**config.mk**
```make
export PLATFORM = asap7
export DESIGN_NAME = speed_keypad
export DESIGN_NICKNAME = d
export VERILOG_FILES = /design/src/rtl/blink_pkg.sv /design/src/rtl/key_debounce.sv /design/src/rtl/speed_keypad.sv
export SDC_FILE = /design/constraint.sdc
export NUM_CORES = 1
export LEC_CHECK = 0
export BUFFER_PORTS_ARGS = -buffer_cell BUFx3_ASAP7_75t_R
export CAP_MARGIN = 15
export CORE_AREA = 2 2 16.3 16.5
export CORNER = BC
export CTS_CLUSTER_DIAMETER = 40
export DETAILED_ROUTE_END_ITERATION = 6
export DIE_AREA = 0 0 18.3 18.5
export PLACE_DENSITY = 0.54
export SKIP_CTS_REPAIR_TIMING = 1
export SLEW_MARGIN = 15
export SYNTH_ARGS = -nofsm -noshare
export SYNTH_HDL_FRONTEND = slang
export SYNTH_SLANG_ARGS = --single-unit
export TNS_END_PERCENT = 1
```
**constraint.sdc**
```tcl
# times in ps, capacitances in fF
create_clock -name CLOCK_50 -period 380 [get_ports CLOCK_50]
set_input_delay 0 -clock CLOCK_50 [delete_from_list [all_inputs] [get_ports CLOCK_50]]
set_output_delay 0 -clock CLOCK_50 [all_outputs]
set_load 1 [all_outputs]
```
**src/rtl/blink_pkg.sv**
```systemverilog
// Shared constants and types for the blinker speed control: step table,
// index limits and the auto-repeat state encoding.
package blink_pkg;

  localparam int IDX_MAX        = 6;
  localparam int STEP_W         = 7;
  localparam int IDX_W          = 3;
  localparam int BLINK_TERMINAL = 50_000_000;

  localparam logic [STEP_W-1:0] STEP_TABLE [0:IDX_MAX] = '{
    7'd1, 7'd2, 7'd5, 7'd10, 7'd20, 7'd50, 7'd100
  };

  typedef enum logic [1:0] {
    IDLE      = 2'd0,
    WAIT_HOLD = 2'd1,
    REPEATING = 2'd2
  } rep_state_t;

  // Step lookup; an out-of-range index clamps to the fastest step.
  function automatic logic [STEP_W-1:0] step_of(input logic [IDX_W-1:0] idx);
    if (idx > IDX_W'(IDX_MAX)) return STEP_TABLE[IDX_MAX];
    return STEP_TABLE[idx];
  endfunction

endpackage

```
**src/rtl/key_debounce.sv**
```systemverilog
// One push-button front end: 2-FF synchronizer, stable-level debounce and a
// single-cycle pulse on the debounced press (1->0) transition.
module key_debounce #(
  parameter int DEBOUNCE_CYCLES = 1_000_000
) (
  input  logic clk,
  input  logic rst_n,
  input  logic key_raw,
  output logic level,
  output logic press
);

  localparam int             CW       = $clog2(DEBOUNCE_CYCLES + 1);
  localparam logic [CW-1:0]  CNT_LAST = CW'(DEBOUNCE_CYCLES - 1);

  logic          sync_p0;
  logic          sync_p1;
  logic [CW-1:0] cnt;
  logic          level_d;

  // Two-stage synchronizer; idles at released (1).
  always_ff @(posedge clk) begin
    if (!rst_n) begin
      sync_p0 <= 1'b1;
      sync_p1 <= 1'b1;
    end else begin
      sync_p0 <= key_raw;
      sync_p1 <= sync_p0;
    end
  end

  // Count consecutive mismatching samples; the sample that would make the
  // count reach DEBOUNCE_CYCLES flips the accepted level instead.
  always_ff @(posedge clk) begin
    if (!rst_n) begin
      cnt   <= '0;
      level <= 1'b1;
    end else if (sync_p1 == level) begin
      cnt <= '0;
    end else if (cnt == CNT_LAST) begin
      cnt   <= '0;
      level <= sync_p1;
    end else begin
      cnt <= cnt + 1'b1;
    end
  end

  // Edge detect on the debounced level: pulse only on press, never on release.
  always_ff @(posedge clk) begin
    if (!rst_n) begin
      level_d <= 1'b1;
      press   <= 1'b0;
    end else begin
      level_d <= level;
      press   <= level_d & ~level;
    end
  end

endmodule

```
**src/rtl/speed_keypad.sv**
```systemverilog
// Up/down speed control for the LED blinker: two debounced keys drive a
// saturating index 0..6 with hold-to-repeat, and the registered outputs give
// the per-clock increment the blinker adds toward its terminal count.
module speed_keypad
  import blink_pkg::*;
#(
  parameter int DEBOUNCE_CYCLES = 1_000_000,
  parameter int HOLD_CYCLES     = 25_000_000,
  parameter int REPEAT_CYCLES   = 5_000_000
) (
  input  logic              CLOCK_50,
  input  logic              RESET_N,
  input  logic              KEY_UP,
  input  logic              KEY_DN,
  output logic [STEP_W-1:0] step,
  output logic [IDX_W-1:0]  index,
  output logic              changed,
  output logic              at_min,
  output logic              at_max
);

  localparam int            TMAX    = (HOLD_CYCLES > REPEAT_CYCLES) ? HOLD_CYCLES : REPEAT_CYCLES;
  localparam int            TW      = $clog2(TMAX + 1);
  localparam logic [TW-1:0] HOLD_LD = TW'(HOLD_CYCLES);
  localparam logic [TW-1:0] REP_LD  = TW'(REPEAT_CYCLES);

  // Saturating index move; simultaneous up and down cancel.
  function automatic logic [IDX_W-1:0] next_index(
    input logic [IDX_W-1:0] idx,
    input logic             inc,
    input logic             dec
  );
    if (inc && !dec && idx < IDX_W'(IDX_MAX)) return idx + 1'b1;
    if (dec && !inc && idx > '0)              return idx - 1'b1;
    return idx;
  endfunction

  logic level_up, press_up;
  logic level_dn, press_dn;

  key_debounce #(.DEBOUNCE_CYCLES(DEBOUNCE_CYCLES)) u_key_up (
    .clk     (CLOCK_50),
    .rst_n   (RESET_N),
    .key_raw (KEY_UP),
    .level   (level_up),
    .press   (press_up)
  );

  key_debounce #(.DEBOUNCE_CYCLES(DEBOUNCE_CYCLES)) u_key_dn (
    .clk     (CLOCK_50),
    .rst_n   (RESET_N),
    .key_raw (KEY_DN),
    .level   (level_dn),
    .press   (press_dn)
  );

  rep_state_t     state, state_nxt;
  logic           dir_up;
  logic [TW-1:0]  timer;
  logic           single_up, single_dn;
  logic           rep_exit, expire;
  logic           rep_step, load_hold;
  logic           inc, dec;
  logic [IDX_W-1:0] idx_nxt;

  assign single_up = press_up & ~press_dn;
  assign single_dn = press_dn & ~press_up;
  assign expire    = (timer == '0);
  // Leave repeat as soon as the latched key is released or the other key goes down.
  assign rep_exit  = (state != IDLE) &&
                     (dir_up ? (level_up || !level_dn) : (level_dn || !level_up));

  // Repeat FSM state register.
  always_ff @(posedge CLOCK_50) begin
    if (!RESET_N) state <= IDLE;
    else          state <= state_nxt;
  end

  // Repeat FSM next-state logic.
  always_comb begin
    state_nxt = state;
    case (state)
      IDLE:      if (single_up || single_dn) state_nxt = WAIT_HOLD;
      WAIT_HOLD: if (rep_exit)               state_nxt = IDLE;
                 else if (expire)            state_nxt = REPEATING;
      REPEATING: if (rep_exit)               state_nxt = IDLE;
      default:                               state_nxt = IDLE;
    endcase
  end

  // Repeat FSM outputs: step request and timer load strobes.
  always_comb begin
    rep_step  = 1'b0;
    load_hold = 1'b0;
    case (state)
      IDLE:      load_hold = single_up || single_dn;
      WAIT_HOLD,
      REPEATING: rep_step  = !rep_exit && expire;
      default:   ;
    endcase
  end

  // Hold/repeat timer and latched direction.
  always_ff @(posedge CLOCK_50) begin
    if (!RESET_N) begin
      timer  <= '0;
      dir_up <= 1'b0;
    end else if (load_hold) begin
      timer  <= HOLD_LD;
      dir_up <= single_up;
    end else if (rep_step) begin
      timer  <= REP_LD;
    end else if (state_nxt == IDLE) begin
      timer  <= '0;
    end else if (!expire) begin
      timer  <= timer - 1'b1;
    end
  end

  assign inc     = single_up || (rep_step &&  dir_up);
  assign dec     = single_dn || (rep_step && !dir_up);
  assign idx_nxt = next_index(index, inc, dec);

  // Index register with step decoded from the next index so both move together.
  always_ff @(posedge CLOCK_50) begin
    if (!RESET_N) begin
      index   <= '0;
      step    <= STEP_TABLE[0];
      changed <= 1'b0;
      at_min  <= 1'b1;
      at_max  <= 1'b0;
    end else begin
      index   <= idx_nxt;
      step    <= step_of(idx_nxt);
      changed <= (idx_nxt != index);
      at_min  <= (idx_nxt == '0);
      at_max  <= (idx_nxt == IDX_W'(IDX_MAX));
    end
  end

endmodule

```
# [Word-level counts from Yosys, hierarchy flattened]
# Memories as Yosys holds them, arrays and structs flattened.
# Index checks and enable logic that the tools add are counted.
[word_totals] reg_bits=91 rom_bits=56 inputBits=4 mem_count=1
[classes] n_addsub=5 magnitude_cmp=4 eq_ne=10 n_mux=25 bitwise=12 reduce_logical=31
[mem_list] memory="(no name shown)" words=8 width=7 read_ports=1 rd_ports_with_merged_regs=0 wr=0 line_no="blink_pkg.sv:23" source="return STEP_TABLE[idx];"
[op_table] cell="$mux W25" count=4
[op_table] cell="$add A20 B1 Y20 const B" count=2
[op_table] cell="$eq A20 B20 Y1 const B" count=2
[op_table] cell="$mux W7" count=4
[op_table] cell="$logic_not A25 Y1" count=1
[op_table] cell="$sub A25 B1 Y25 const B" count=1
[op_table] cell="$mux W3" count=4
[op_table] cell="$logic_and A1 B1 Y1" count=8
[op_table] cell="$mux W1" count=8
[op_table] cell="$mux W2" count=4
[op_table] cell="$not A1 Y1" count=7
[op_table] cell="$logic_not A1 Y1" count=6
[op_table] cell="$pmux W2 S3" count=1
[op_table] cell="$reduce_or A3 Y1" count=2
[op_table] cell="$logic_or A1 B1 Y1" count=5
[op_table] cell="$and A1 B1 Y1" count=4
[op_table] cell="$ge A4 B4 Y1 const B" count=1
[op_table] cell="$logic_not A2 Y1" count=2
[op_table] cell="$ne A4 B1 Y1 const B" count=1
[op_table] cell="$not A3 Y4" count=1
[op_table] cell="$reduce_and A2 Y1" count=2
[op_table] cell="$reduce_or A2 Y1" count=2
[op_table] cell="$reduce_or A4 Y1" count=1
[op_table] cell="$add A3 B1 Y3 const B" count=1
[op_table] cell="12 further kinds" count=13

# [Logic depth before layout (Yosys ltp)]
# Gate-level depths: netlist (run 1).
[depth] depth_word=21 ltp_mapped=9 ltp_nobuf=8

# [By module]
# From an unflattened synthesis (run 1), not the netlist that was laid out.
[hier_totals] hier_cells=486 hier_area_um2=66.747
[modules_own_cells] module="key_debounce" instances=2 cells_each=124 area_each_um2=17.511
[modules_own_cells] module="speed_keypad" instances=1 cells_each=238 area_each_um2=31.726

# [Least setup slack after synthesis (run 1)]
# No wires, ideal clock.
[synth_path] path_type="register to register" startpoint="reg u_key_dn.cnt[0]" endpoint="reg u_key_dn.cnt[19]" setup_ps=15.0 arrival_ps=297.7 required_time_ps=365.0 setup_slack_ps=67.3 stages_incl_launch_ff=9 n_path_buf=0 synth_period_minus_slack_ps=312.7 path_cell_list="DFFHQNx1 > OR5x1 > OR5x1 > OR4x2 > OR2x6 > OR4x2 > OR4x2 > XOR2x2 > AND2x2"
[synth_between] elab_chain_cells=2 elab_cells_between_ends=3
[synth_lines] item="from (decl)" line_no="key_debounce.sv:18" source="logic [CW-1:0] cnt;"
[synth_lines] item="from (signal assigned)" line_no="key_debounce.sv:44" source="cnt <= cnt + 1'b1;"
[synth_lines] item="branches (longest 2 deep; another with $add A20 B1 Y20)"
# Parallel ways; which one is timed is not known.
# A chain may end at the register's enable or synchronous reset.

# [Worst setup path in the final report (run 1)]
[layout_path] startpoint="reg u_key_up.cnt[0]" endpoint="reg u_key_up.cnt[19]"
[layout_between] elab_chain_cells=2 elab_cells_between_ends=3
[layout_lines] item="from (decl)" line_no="key_debounce.sv:18"
[layout_lines] item="from (signal assigned)" line_no="key_debounce.sv:44"
[layout_lines] item="branches (longest 2 deep; another with $add A20 B1 Y20)"
# Parallel ways; which one is timed is not known.

==> impl_metrics.env, run 1 <==
export IMPL_dr_wl_m3_um=421
export IMPL_cts_root_buf="BUFx4"
export IMPL_status="finished, final reports clean"
export IMPL_grt_usage_pct=3.22
export IMPL_syn_area_per_cell_sq_um=0.137
export IMPL_fmax_mhz=3100
export IMPL_synthCells=441
export IMPL_n_fill_cell=921
export IMPL_n_antenna_cell=0
export IMPL_drt_initial_drc_count=125
export IMPL_rows=53
export IMPL_pwr_share_seq_pct=64.0
export IMPL_crit_fanout=5
export IMPL_drv_slew=0
export IMPL_power_leakage_nw=45.0
export IMPL_drt_wl_total_um=903
export IMPL_area_growth_pct=9.42
export IMPL_htreeDepth=3
export IMPL_synthesis_nets=445
export IMPL_die_area_sq_um=339
export IMPL_yosys_warnings=1
export IMPL_first_global_vias=3366
export IMPL_cts_clk_slew_worst_paths_ps=19
export IMPL_synth_simple_area_share_pct=33.2
export IMPL_slowest_stage="DFFHQNx1"
export IMPL_synth_compound_area_share_pct=12.5
export IMPL_layout_min_cycle_time_ps=322
export IMPL_cp_cell_sequence="OR5x1 > OR5x1 > OR4x2 > OR2x6 > OR4x2 > OR4x2 > XOR2x2 > AND2x2"
export IMPL_grt_pass1_wl_mm=1.49
export IMPL_cp_common_cell="OR4x2"
export IMPL_top_layer="M5"
export IMPL_synth_xor_area_share_pct=5.86
export IMPL_p_switching_w=0.000124
export IMPL_p_per_area_nw_per_um2=8540
export IMPL_peakVddDrop_v=0.00195
export IMPL_hold_viol=0
export IMPL_max_stage_delay_ps=50
export IMPL_hold_ws_ps=5.62
export IMPL_synth_seq_cells=91
export IMPL_endpoint_kind="register"
export IMPL_ant_nets=0
export IMPL_port_buffers=16
export IMPL_min_period_over_period_pct=84.8
export IMPL_start_util_pct=29.6
export IMPL_vias=3622
export IMPL_routed_wl_m4_um=29
export IMPL_final_area_sq_um=65.9
export IMPL_worst_pin_slew_ps=96.4
export IMPL_required_ps=420
export IMPL_wire_per_inst_um=1.57
export IMPL_combPwrFrac_pct=1.7
export IMPL_cts_tree="built"
export IMPL_drive_gt1_share_pct=33.9
export IMPL_drc=0
export IMPL_slew_limit_headroom_pct=69.9
export IMPL_synthAdderAreaFrac_pct=0
export IMPL_grt_ovfl_total=0
export IMPL_synth_distinct_cells=32
export IMPL_hp_class="in -> reg"
export IMPL_hpwl_um=611
export IMPL_p_clk_share_pct=34.4
export IMPL_clockBufferDepth=2
export IMPL_rsz0062_at_grt="false"
export IMPL_nNetsFinal=469
export IMPL_die_y_um=18.5
export IMPL_setup_viol=0
export IMPL_dr_pass1_iters=4
export IMPL_p_int_w=0.000439
export IMPL_seq_area_sq_um=26.5
export IMPL_synth_seq_area_share_pct=44.1
export IMPL_swShare_pct=21.9
export IMPL_cts_sinks=91
export IMPL_syn_area_sq_um=60.2
export IMPL_crit_type="reg -> reg"
export IMPL_finalClockSkew_ps=3.52
export IMPL_maxCapViolCount=0
export IMPL_synth_comb_area_leader="simple AND/OR/NAND/NOR gates"
export IMPL_coreArea_sq_um=203
export IMPL_grt_max_degree=36
export IMPL_cp_data_arrival_time_ps=362
export IMPL_crit_path_start_kind="register"
export IMPL_place_area_sq_um=63.7
export IMPL_cts_buffers=9
export IMPL_fin_tns_setup_ps=0
export IMPL_multi_input_area_sq_um=31.0
export IMPL_gp_congestion=0.530
export IMPL_wl_m2_um=427
export IMPL_die_x_um=18.3
export IMPL_ioPinCount=17
export IMPL_via_per_inst=6.30
export IMPL_worstSkewPairLatency_ps=49
-- worst max-delay path: cells and delay by family, from the launching register on --
family,cells,cell delay (ps)
flip-flops,1,50
XOR/XNOR,1,25
AND/OR/NAND/NOR,7,236
-- cell families (layout without fill, tap and decap cells) --
| logic type | Yosys count | in the layout |
|---|---|---|
| simple gates | 208 | 208 |
| compound gates | 69 | 69 |
| xor+xnor | 22 | 22 |
| flops | 91 | 91 |
| buf+inv | 51 | 79 |
-- final timing paths --
path | start | end | slack [ps] | depth (start not counted)
setup / recovery | u_key_up.cnt[0] | u_key_up.cnt[19] | 58 | 8
hold / removal | KEY_UP | u_key_up.sync_p0 | 6 | 7
setup reg to reg | u_key_up.cnt[0] | u_key_up.cnt[19] | 58 | 8
hold reg to reg | u_key_dn.sync_p0 | u_key_dn.sync_p1 | 30 | 1
-- metrics by stage --
| stage | worst slack, ps | util (%) | total power [W] | instances |
|---|---|---|---|---|
| after floorplan | 67.3 | - | 0.000381 | 441 |
| after global placement | 60.0 | 31.3 | 0.000381 | 549 |
| after detailed placement | 57.2 | 31.3 | 0.000381 | 549 |
| after CTS | 58.7 | 32.0 | 0.000565 | 564 |
| after global routing | 48.7 | 32.4 | 0.000577 | 575 |
| final | 57.9 | 32.4 | 0.000563 | 575 |
-- area by class of cell --
type | count | share of cell area [%]
clock buffer | 13 | 1.90
clock inverter | 2 | 0.221
inverter | 37 | 2.46
multi-input combinational | 299 | 47.1
sequential | 91 | 40.3
tap | 106 | 4.69
timing repair buffer | 27 | 3.34
-- sequential cells by signal, summed over array words and instances, names as in the netlist --
signal            cells
at_max                1
at_min                1
changed               1
dir_up                1
index                 3
state                 2
step                  7
timer                25
u_key_dn.cnt         20
u_key_dn.level        1
u_key_dn.level_d      1
u_key_dn.press        1
u_key_dn.sync_p0      1
u_key_dn.sync_p1      1
u_key_up.cnt         20
u_key_up.level        1
u_key_up.level_d      1
u_key_up.press        1
u_key_up.sync_p0      1
u_key_up.sync_p1      1
-- Yosys cell counts (all sizes together) --
cell | count | share of area (%)
AND2 | 37 | 5.4
AND3 | 55 | 8.0
AND4 | 17 | 2.9
AND5 | 3 | 0.87
AO21 | 23 | 3.3
AO211 | 1 | 0.39
AO221 | 2 | 0.48
AO31 | 1 | 0.39
AOI21 | 8 | 1.5
AOI211 | 1 | 0.29
AOI22 | 2 | 0.48
AOI221 | 1 | 0.34
BUF | 14 | 1.7
DFFHQN | 91 | 44
INV | 37 | 2.7
NAND2 | 44 | 6.4
NAND3 | 2 | 0.53
NOR2 | 8 | 1.2
OA21 | 23 | 3.9
OA211 | 2 | 0.39
OAI21 | 5 | 0.97
OR2 | 16 | 3.0
OR3 | 13 | 2.5
OR4 | 7 | 1.3
OR5 | 6 | 1.2
XNOR2 | 13 | 3.5
XOR2 | 9 | 2.4
-- metal layers --
| metal | vias up | GRT usage [%] |
|---|---|---|
| M7 | - | 0 |
| M2 | 1972 | 7.44 |
| M1 | 1549 | - |
| M4 | 17 | 0.660 |
| M5 | 0 | 1.46 |
| M3 | 84 | 6.15 |
| M6 | 0 | 0 |
-- layout by cell type (no fill, tap or decap), types with 2 or more instances in the layout --
| cell type | count |
|---|---|
| AO221x1 | 2 |
| AND2x2 | 37 |
| OR3x4 | 8 |
| INVx3 | 2 |
| INVx1 | 37 |
| BUFx2 | 14 |
| OR4x2 | 6 |
| DFFHQNx1 | 91 |
| NAND2x1 | 44 |
| BUFx4 | 9 |
| AOI21x1 | 8 |
| AND5x1 | 2 |
| OR2x4 | 8 |
| OR5x1 | 6 |
| OR2x6 | 2 |
| NAND3x1 | 2 |
| OR2x2 | 6 |
| OA211x2 | 2 |
| OR3x1 | 5 |
| XOR2x2 | 9 |
| AOI22x1 | 2 |
| AO21x1 | 23 |
| XNOR2x2 | 13 |
| NOR2x1 | 8 |
| OA21x2 | 23 |
| BUFx3 | 16 |
| OAI21x1 | 5 |
| AND4x1 | 17 |
| AND3x1 | 55 |
-- power groups by stage --
stage	logic [W]	clock network, W	registers [W]
after floorplan	0.00000633	0	0.000374
after global placement	0.00000692	0	0.000374
after detailed placement	0.00000691	0	0.000374
after CTS	0.00000695	0.000198	0.000360
after global routing	0.0000101	0.000207	0.000360
final	0.00000941	0.000193	0.000360
(Power assumes the default switching activity.)
==> run 2: changes to the inputs <==
- PLACE_DENSITY: 0.54 -> 0.56
- clock period: 380 -> 290 ps (I/O delays scaled with it)
==> impl_metrics.env, run 2 (synthesis gave the netlist of run 1 again) <==
export IMPL_status="finished, final reports clean"
export IMPL_layout_common_cells="91 x DFFHQNx1, 55 x AND3x1, 44 x NAND2x1"
export IMPL_die_x_um=18.3
export IMPL_rsz0062_at_grt="false"
export IMPL_vias=3750
export IMPL_crit_fanout=7
export IMPL_p_per_area_nw_per_um2=12200
export IMPL_crit_type="reg -> reg"
export IMPL_holdPathStages=7
export IMPL_htreeDepth=3
export IMPL_rows=53
export IMPL_start_util_pct=29.6
export IMPL_die_area_sq_um=339
export IMPL_hp_class="in -> reg"
export IMPL_maxCapViolCount=0
export IMPL_rr_worst_depth=8
export IMPL_drt_initial_drc_count=82
export IMPL_worstSkewPairLatency_ps=50
export IMPL_required_ps=332
export IMPL_dr_wl_m3_um=458
export IMPL_setup_slack_ps=12.4
export IMPL_min_period_over_period_pct=95.7
export IMPL_dp_slack_ps=9.75
export IMPL_wl_m2_um=429
export IMPL_setup_viol=0
export IMPL_n_fill_cell=925
export IMPL_gp_congestion=0.543
export IMPL_ioPinCount=17
export IMPL_drive_gt1_share_pct=37.2
export IMPL_via_per_inst=6.25
export IMPL_dr_pass1_iters=4
export IMPL_cts_clk_slew_worst_paths_ps=20
export IMPL_wire_per_inst_um=1.57
export IMPL_cp_data_arrival_time_ps=319
export IMPL_largest_register="timer"
export IMPL_finalClockSkew_ps=4.13
export IMPL_worst_pin_slew_ps=98.7
export IMPL_n_antenna_cell=0
export IMPL_crit_path_start_kind="register"
export IMPL_drv_slew=0
export IMPL_grt_pass1_wl_mm=1.55
export IMPL_area_growth_pct=14.6
export IMPL_port_buffers=16
export IMPL_routed_wl_m4_um=40
export IMPL_fmax_mhz=3600
export IMPL_peakVddDrop_v=0.00335
export IMPL_ant_nets=0
export IMPL_hpwl_um=657
export IMPL_nNetsFinal=493
export IMPL_drc=0
export IMPL_dp_cells=573
export IMPL_die_y_um=18.5
export IMPL_drt_wl_total_um=942
export IMPL_first_global_vias=3515
export IMPL_largest_register_ffs=25
export IMPL_cts_buffers=9
export IMPL_cts_sinks=91
export IMPL_hold_viol=0
export IMPL_coreArea_sq_um=203
export IMPL_clockBufferDepth=2
export IMPL_layout_min_cycle_time_ps=278
export IMPL_power_leakage_nw=49.5
export IMPL_cts_tree="built"
export IMPL_final_common_cell="DFFHQNx1"
export IMPL_endpoint_kind="register"
export IMPL_grt_ovfl_total=0
export IMPL_layout_cells_non_filler=600
export IMPL_cts_root_buf="BUFx4"
export IMPL_grt_max_degree=36
export IMPL_reg_top3="timer: 25 flops, u_key_dn.cnt: 20 flops, u_key_up.cnt: 20 flops"
export IMPL_grt_usage_pct=3.40
export IMPL_slew_limit_headroom_pct=69.1
[run 2: cell count changes in the layout (fill, tap and decap cells not counted)]
cell,previous run,this run
INVx3,2,0
BUFx2,14,12
CKINVDCx5p33,0,1
BUFx12,0,2
BUFx24,0,1
BUFx3,16,40
INVx6,0,1
[run 2: worst paths after layout]
path | start | to | slack, ps
setup / recovery | timer[13] | step[3] | 12
setup reg to reg | timer[13] | step[3] | 12
hold / removal | KEY_UP | u_key_up.sync_p0 | 5
hold reg to reg | u_key_up.sync_p0 | u_key_up.sync_p1 | 29
[run 2: power by group]
group          leakage, nW  switching [W]  internal, W
registers             14.6    0.000000689     0.000470
clock network         1.92       0.000171     0.000185
logic                 32.9     0.00000730   0.00000583
[run 2: final cells by class]
class	count	area [sq um]	share of cell area (%)
clock buffer	14	2.01	2.91
clock inverter	2	0.437	0.634
sequential	91	26.5	38.4
tap	106	3.09	4.48
multi-input combinational	299	31.0	45.0
timing repair buffer	51	4.30	6.23
inverter	37	1.62	2.34
[run 2: critical path, stage by stage, from the launching register on]
cell,delay (ps)
DFFHQNx1,46
AND4x1,27
AND5x1,41
NAND3x1,12
OR4x1,35
NAND2x1,27
AO211x2,32
AND3x1,25
AND4x1,24
[run 2: metal layers]
layer / GRT usage, % / part of all wire, % / vias to the layer above
M1: - / - / 1598
M2: 7.64 / 46 / 2055
M3: 6.53 / 49 / 81
M4: 1.63 / 4.2 / 16
M5: 0.770 / 1.4 / 0
M6: 0 / 0 / 0
M7: 0 / 0 / -
[run 2: stage by stage]
stage	setup TNS [ps]	hold WS, ps	util [%]	total power (W)	instance area, sq um
2_1_floorplan	-59.0	-0.855	-	0.000499	60.2
3_3_place_gp	0	11.3	32.4	0.000500	65.8
3_5_place_dp	0	11.6	32.4	0.000500	65.8
4_1_cts	0	-44.1	33.6	0.000844	68.2
5_1_grt	0	3.70	34.0	0.000862	69.0
6_report	0	4.56	34.0	0.000841	69.0
==> run 3: changes to the inputs <==
- CTS_CLUSTER_DIAMETER: 40 -> default
- GPL_TIMING_DRIVEN: default -> 0
==> impl_metrics.env, run 3 (synthesis gave the netlist of run 1 again) <==
export IMPL_dr_pass1_iters=2
export IMPL_via_per_inst=6.36
export IMPL_ant_nets=0
export IMPL_p_int_w=0.000637
export IMPL_cp_data_arrival_time_ps=349
export IMPL_hold_start="RESET_N"
export IMPL_crit_type="reg -> reg"
export IMPL_endpoint_kind="register"
export IMPL_slew_limit_headroom_pct=86.1
export IMPL_drc=0
export IMPL_drt_wl_total_um=950
export IMPL_crit_fanout=5
export IMPL_violations="setup timing"
export IMPL_grt_max_degree=15
export IMPL_start_util_pct=29.6
export IMPL_crit_path_start_kind="register"
export IMPL_cts_tree="built"
export IMPL_reg_top3="timer: 25 flops, u_key_dn.cnt: 20 flops, u_key_up.cnt: 20 flops"
export IMPL_power_leakage_nw=48.3
export IMPL_rows=53
export IMPL_drt_initial_drc_count=79
export IMPL_fmax_mhz=3260
export IMPL_cts_sinks=91
export IMPL_combPwrFrac_pct=1.7
export IMPL_worstSkewPairLatency_ps=49
export IMPL_cts_root_buf="BUFx4"
export IMPL_die_y_um=18.5
export IMPL_routed_wl_m4_um=41
export IMPL_wire_per_inst_um=1.60
export IMPL_setup_viol=4
export IMPL_port_buffers=15
export IMPL_p_clk_share_pct=39.9
export IMPL_n_fill_cell=932
export IMPL_wl_m2_um=430
export IMPL_required_ps=332
export IMPL_peakVddDrop_v=0.00267
export IMPL_maxCapViolCount=0
export IMPL_die_x_um=18.3
export IMPL_finalClockSkew_ps=3.37
export IMPL_layout_common_cells="87 x DFFHQNx1, 54 x AND3x1, 43 x NAND2x1"
export IMPL_crit_path_start="u_key_dn.cnt[0]"
export IMPL_drive_gt1_share_pct=38.7
export IMPL_dr_wl_m3_um=456
export IMPL_htreeDepth=3
export IMPL_layout_min_cycle_time_ps=306
export IMPL_ioPinCount=17
export IMPL_pwr_share_seq_pct=58.4
export IMPL_area_growth_pct=13.9
export IMPL_hpwl_um=672
export IMPL_hold_ws_ps=1.67
export IMPL_r2r_start="u_key_dn.cnt[0]"
export IMPL_status="finished, violations left"
export IMPL_final_common_cell="DFFHQNx1"
export IMPL_min_period_over_period_pct=106
export IMPL_dp_slack_ps=-35.0
export IMPL_first_global_vias=3589
export IMPL_clockBufferDepth=2
export IMPL_vias=3784
export IMPL_setup_slack_ps=-16.4
export IMPL_swShare_pct=21.1
export IMPL_p_per_area_nw_per_um2=11800
export IMPL_coreArea_sq_um=203
export IMPL_largest_register_ffs=25
export IMPL_grt_usage_pct=3.49
export IMPL_n_antenna_cell=0
export IMPL_gp_congestion=0.525
export IMPL_hp_class="in -> reg"
export IMPL_largest_register="timer"
export IMPL_drv_slew=0
export IMPL_cts_buffers=9
export IMPL_fin_tns_setup_ps=-42.8
export IMPL_nNetsFinal=489
export IMPL_worst_pin_slew_ps=44.6
export IMPL_p_total_w=0.000808
export IMPL_hold_viol=0
export IMPL_p_switching_w=0.000170
export IMPL_rsz0062_at_grt="true"
export IMPL_grt_pass1_wl_mm=1.59
export IMPL_grt_ovfl_total=0
export IMPL_die_area_sq_um=339
export IMPL_cts_clk_slew_worst_paths_ps=20
[run 3: cell count changes in the layout (fill, tap and decap cells not counted), sizes merged]
| cell | before | now |
|---|---|---|
| CKINVDC | 1 | 0 |
| BUF | 65 | 60 |
| INV | 38 | 39 |
[run 3: layout make-up]
type | instances | area [sq um] | area share [%]
plain buffers | 14 | 1.04 | 1.51
clock buffers | 13 | 1.78 | 2.59
clock inverters | 2 | 0.175 | 0.255
inverters | 37 | 1.62 | 2.36
multi-input cells | 299 | 31.6 | 46.0
flip-flops and latches | 91 | 26.6 | 38.8
well taps | 106 | 3.09 | 4.51
repair buffers | 33 | 2.74 | 4.00
[run 3: metrics by stage]
step / area, sq um / std cells / utilization [%]
after floorplan: 60.2 / 441 / -
after CTS: 66.6 / 577 / 32.8
after global placement: 64.6 / 562 / 31.8
after detailed placement: 64.6 / 562 / 31.8
final: 68.6 / 595 / 33.7
after global routing: 68.6 / 595 / 33.7
[run 3: power by group through the flow]
| stage | Sequential [W] | Clock [W] | Combinational (W) |
|---|---|---|---|
| 2_1_floorplan | 0.000491 | 0 | 0.00000829 |
| 3_5_place_dp | 0.000491 | 0 | 0.0000107 |
| 6_report | 0.000471 | 0.000322 | 0.0000140 |
| 4_1_cts | 0.000472 | 0.000328 | 0.0000107 |
| 5_1_grt | 0.000471 | 0.000342 | 0.0000150 |
| 3_3_place_gp | 0.000491 | 0 | 0.0000107 |
[run 3: worst paths after layout]
kind / slack (ps) / depth (start not counted) / to
max reg2reg: -16 / 8 / u_key_dn.cnt[19]
max: -16 / 8 / u_key_dn.cnt[19]
min reg2reg: 29 / 1 / u_key_up.sync_p1
min: 2 / 4 / index[2]
[run 3: routing by layer]
layer / GRT usage [%] / up-vias / part of all wire, %
M7: 0 / - / 0
M6: 0 / 0 / 0
M2: 7.71 / 2079 / 45
M4: 1.15 / 19 / 4.3
M1: - / 1588 / -
M3: 6.80 / 98 / 48
M5: 1.35 / 0 / 2.3
[run 3: worst max-delay path, cell delays in order, from the launching register on]
cell and delay (ps):
DFFHQNx2 51, OR5x1 39, OR5x1 43, OR4x2 38, OR2x6 23, OR4x2 34
OR4x2 32, XOR2x2 24, AND2x2 14
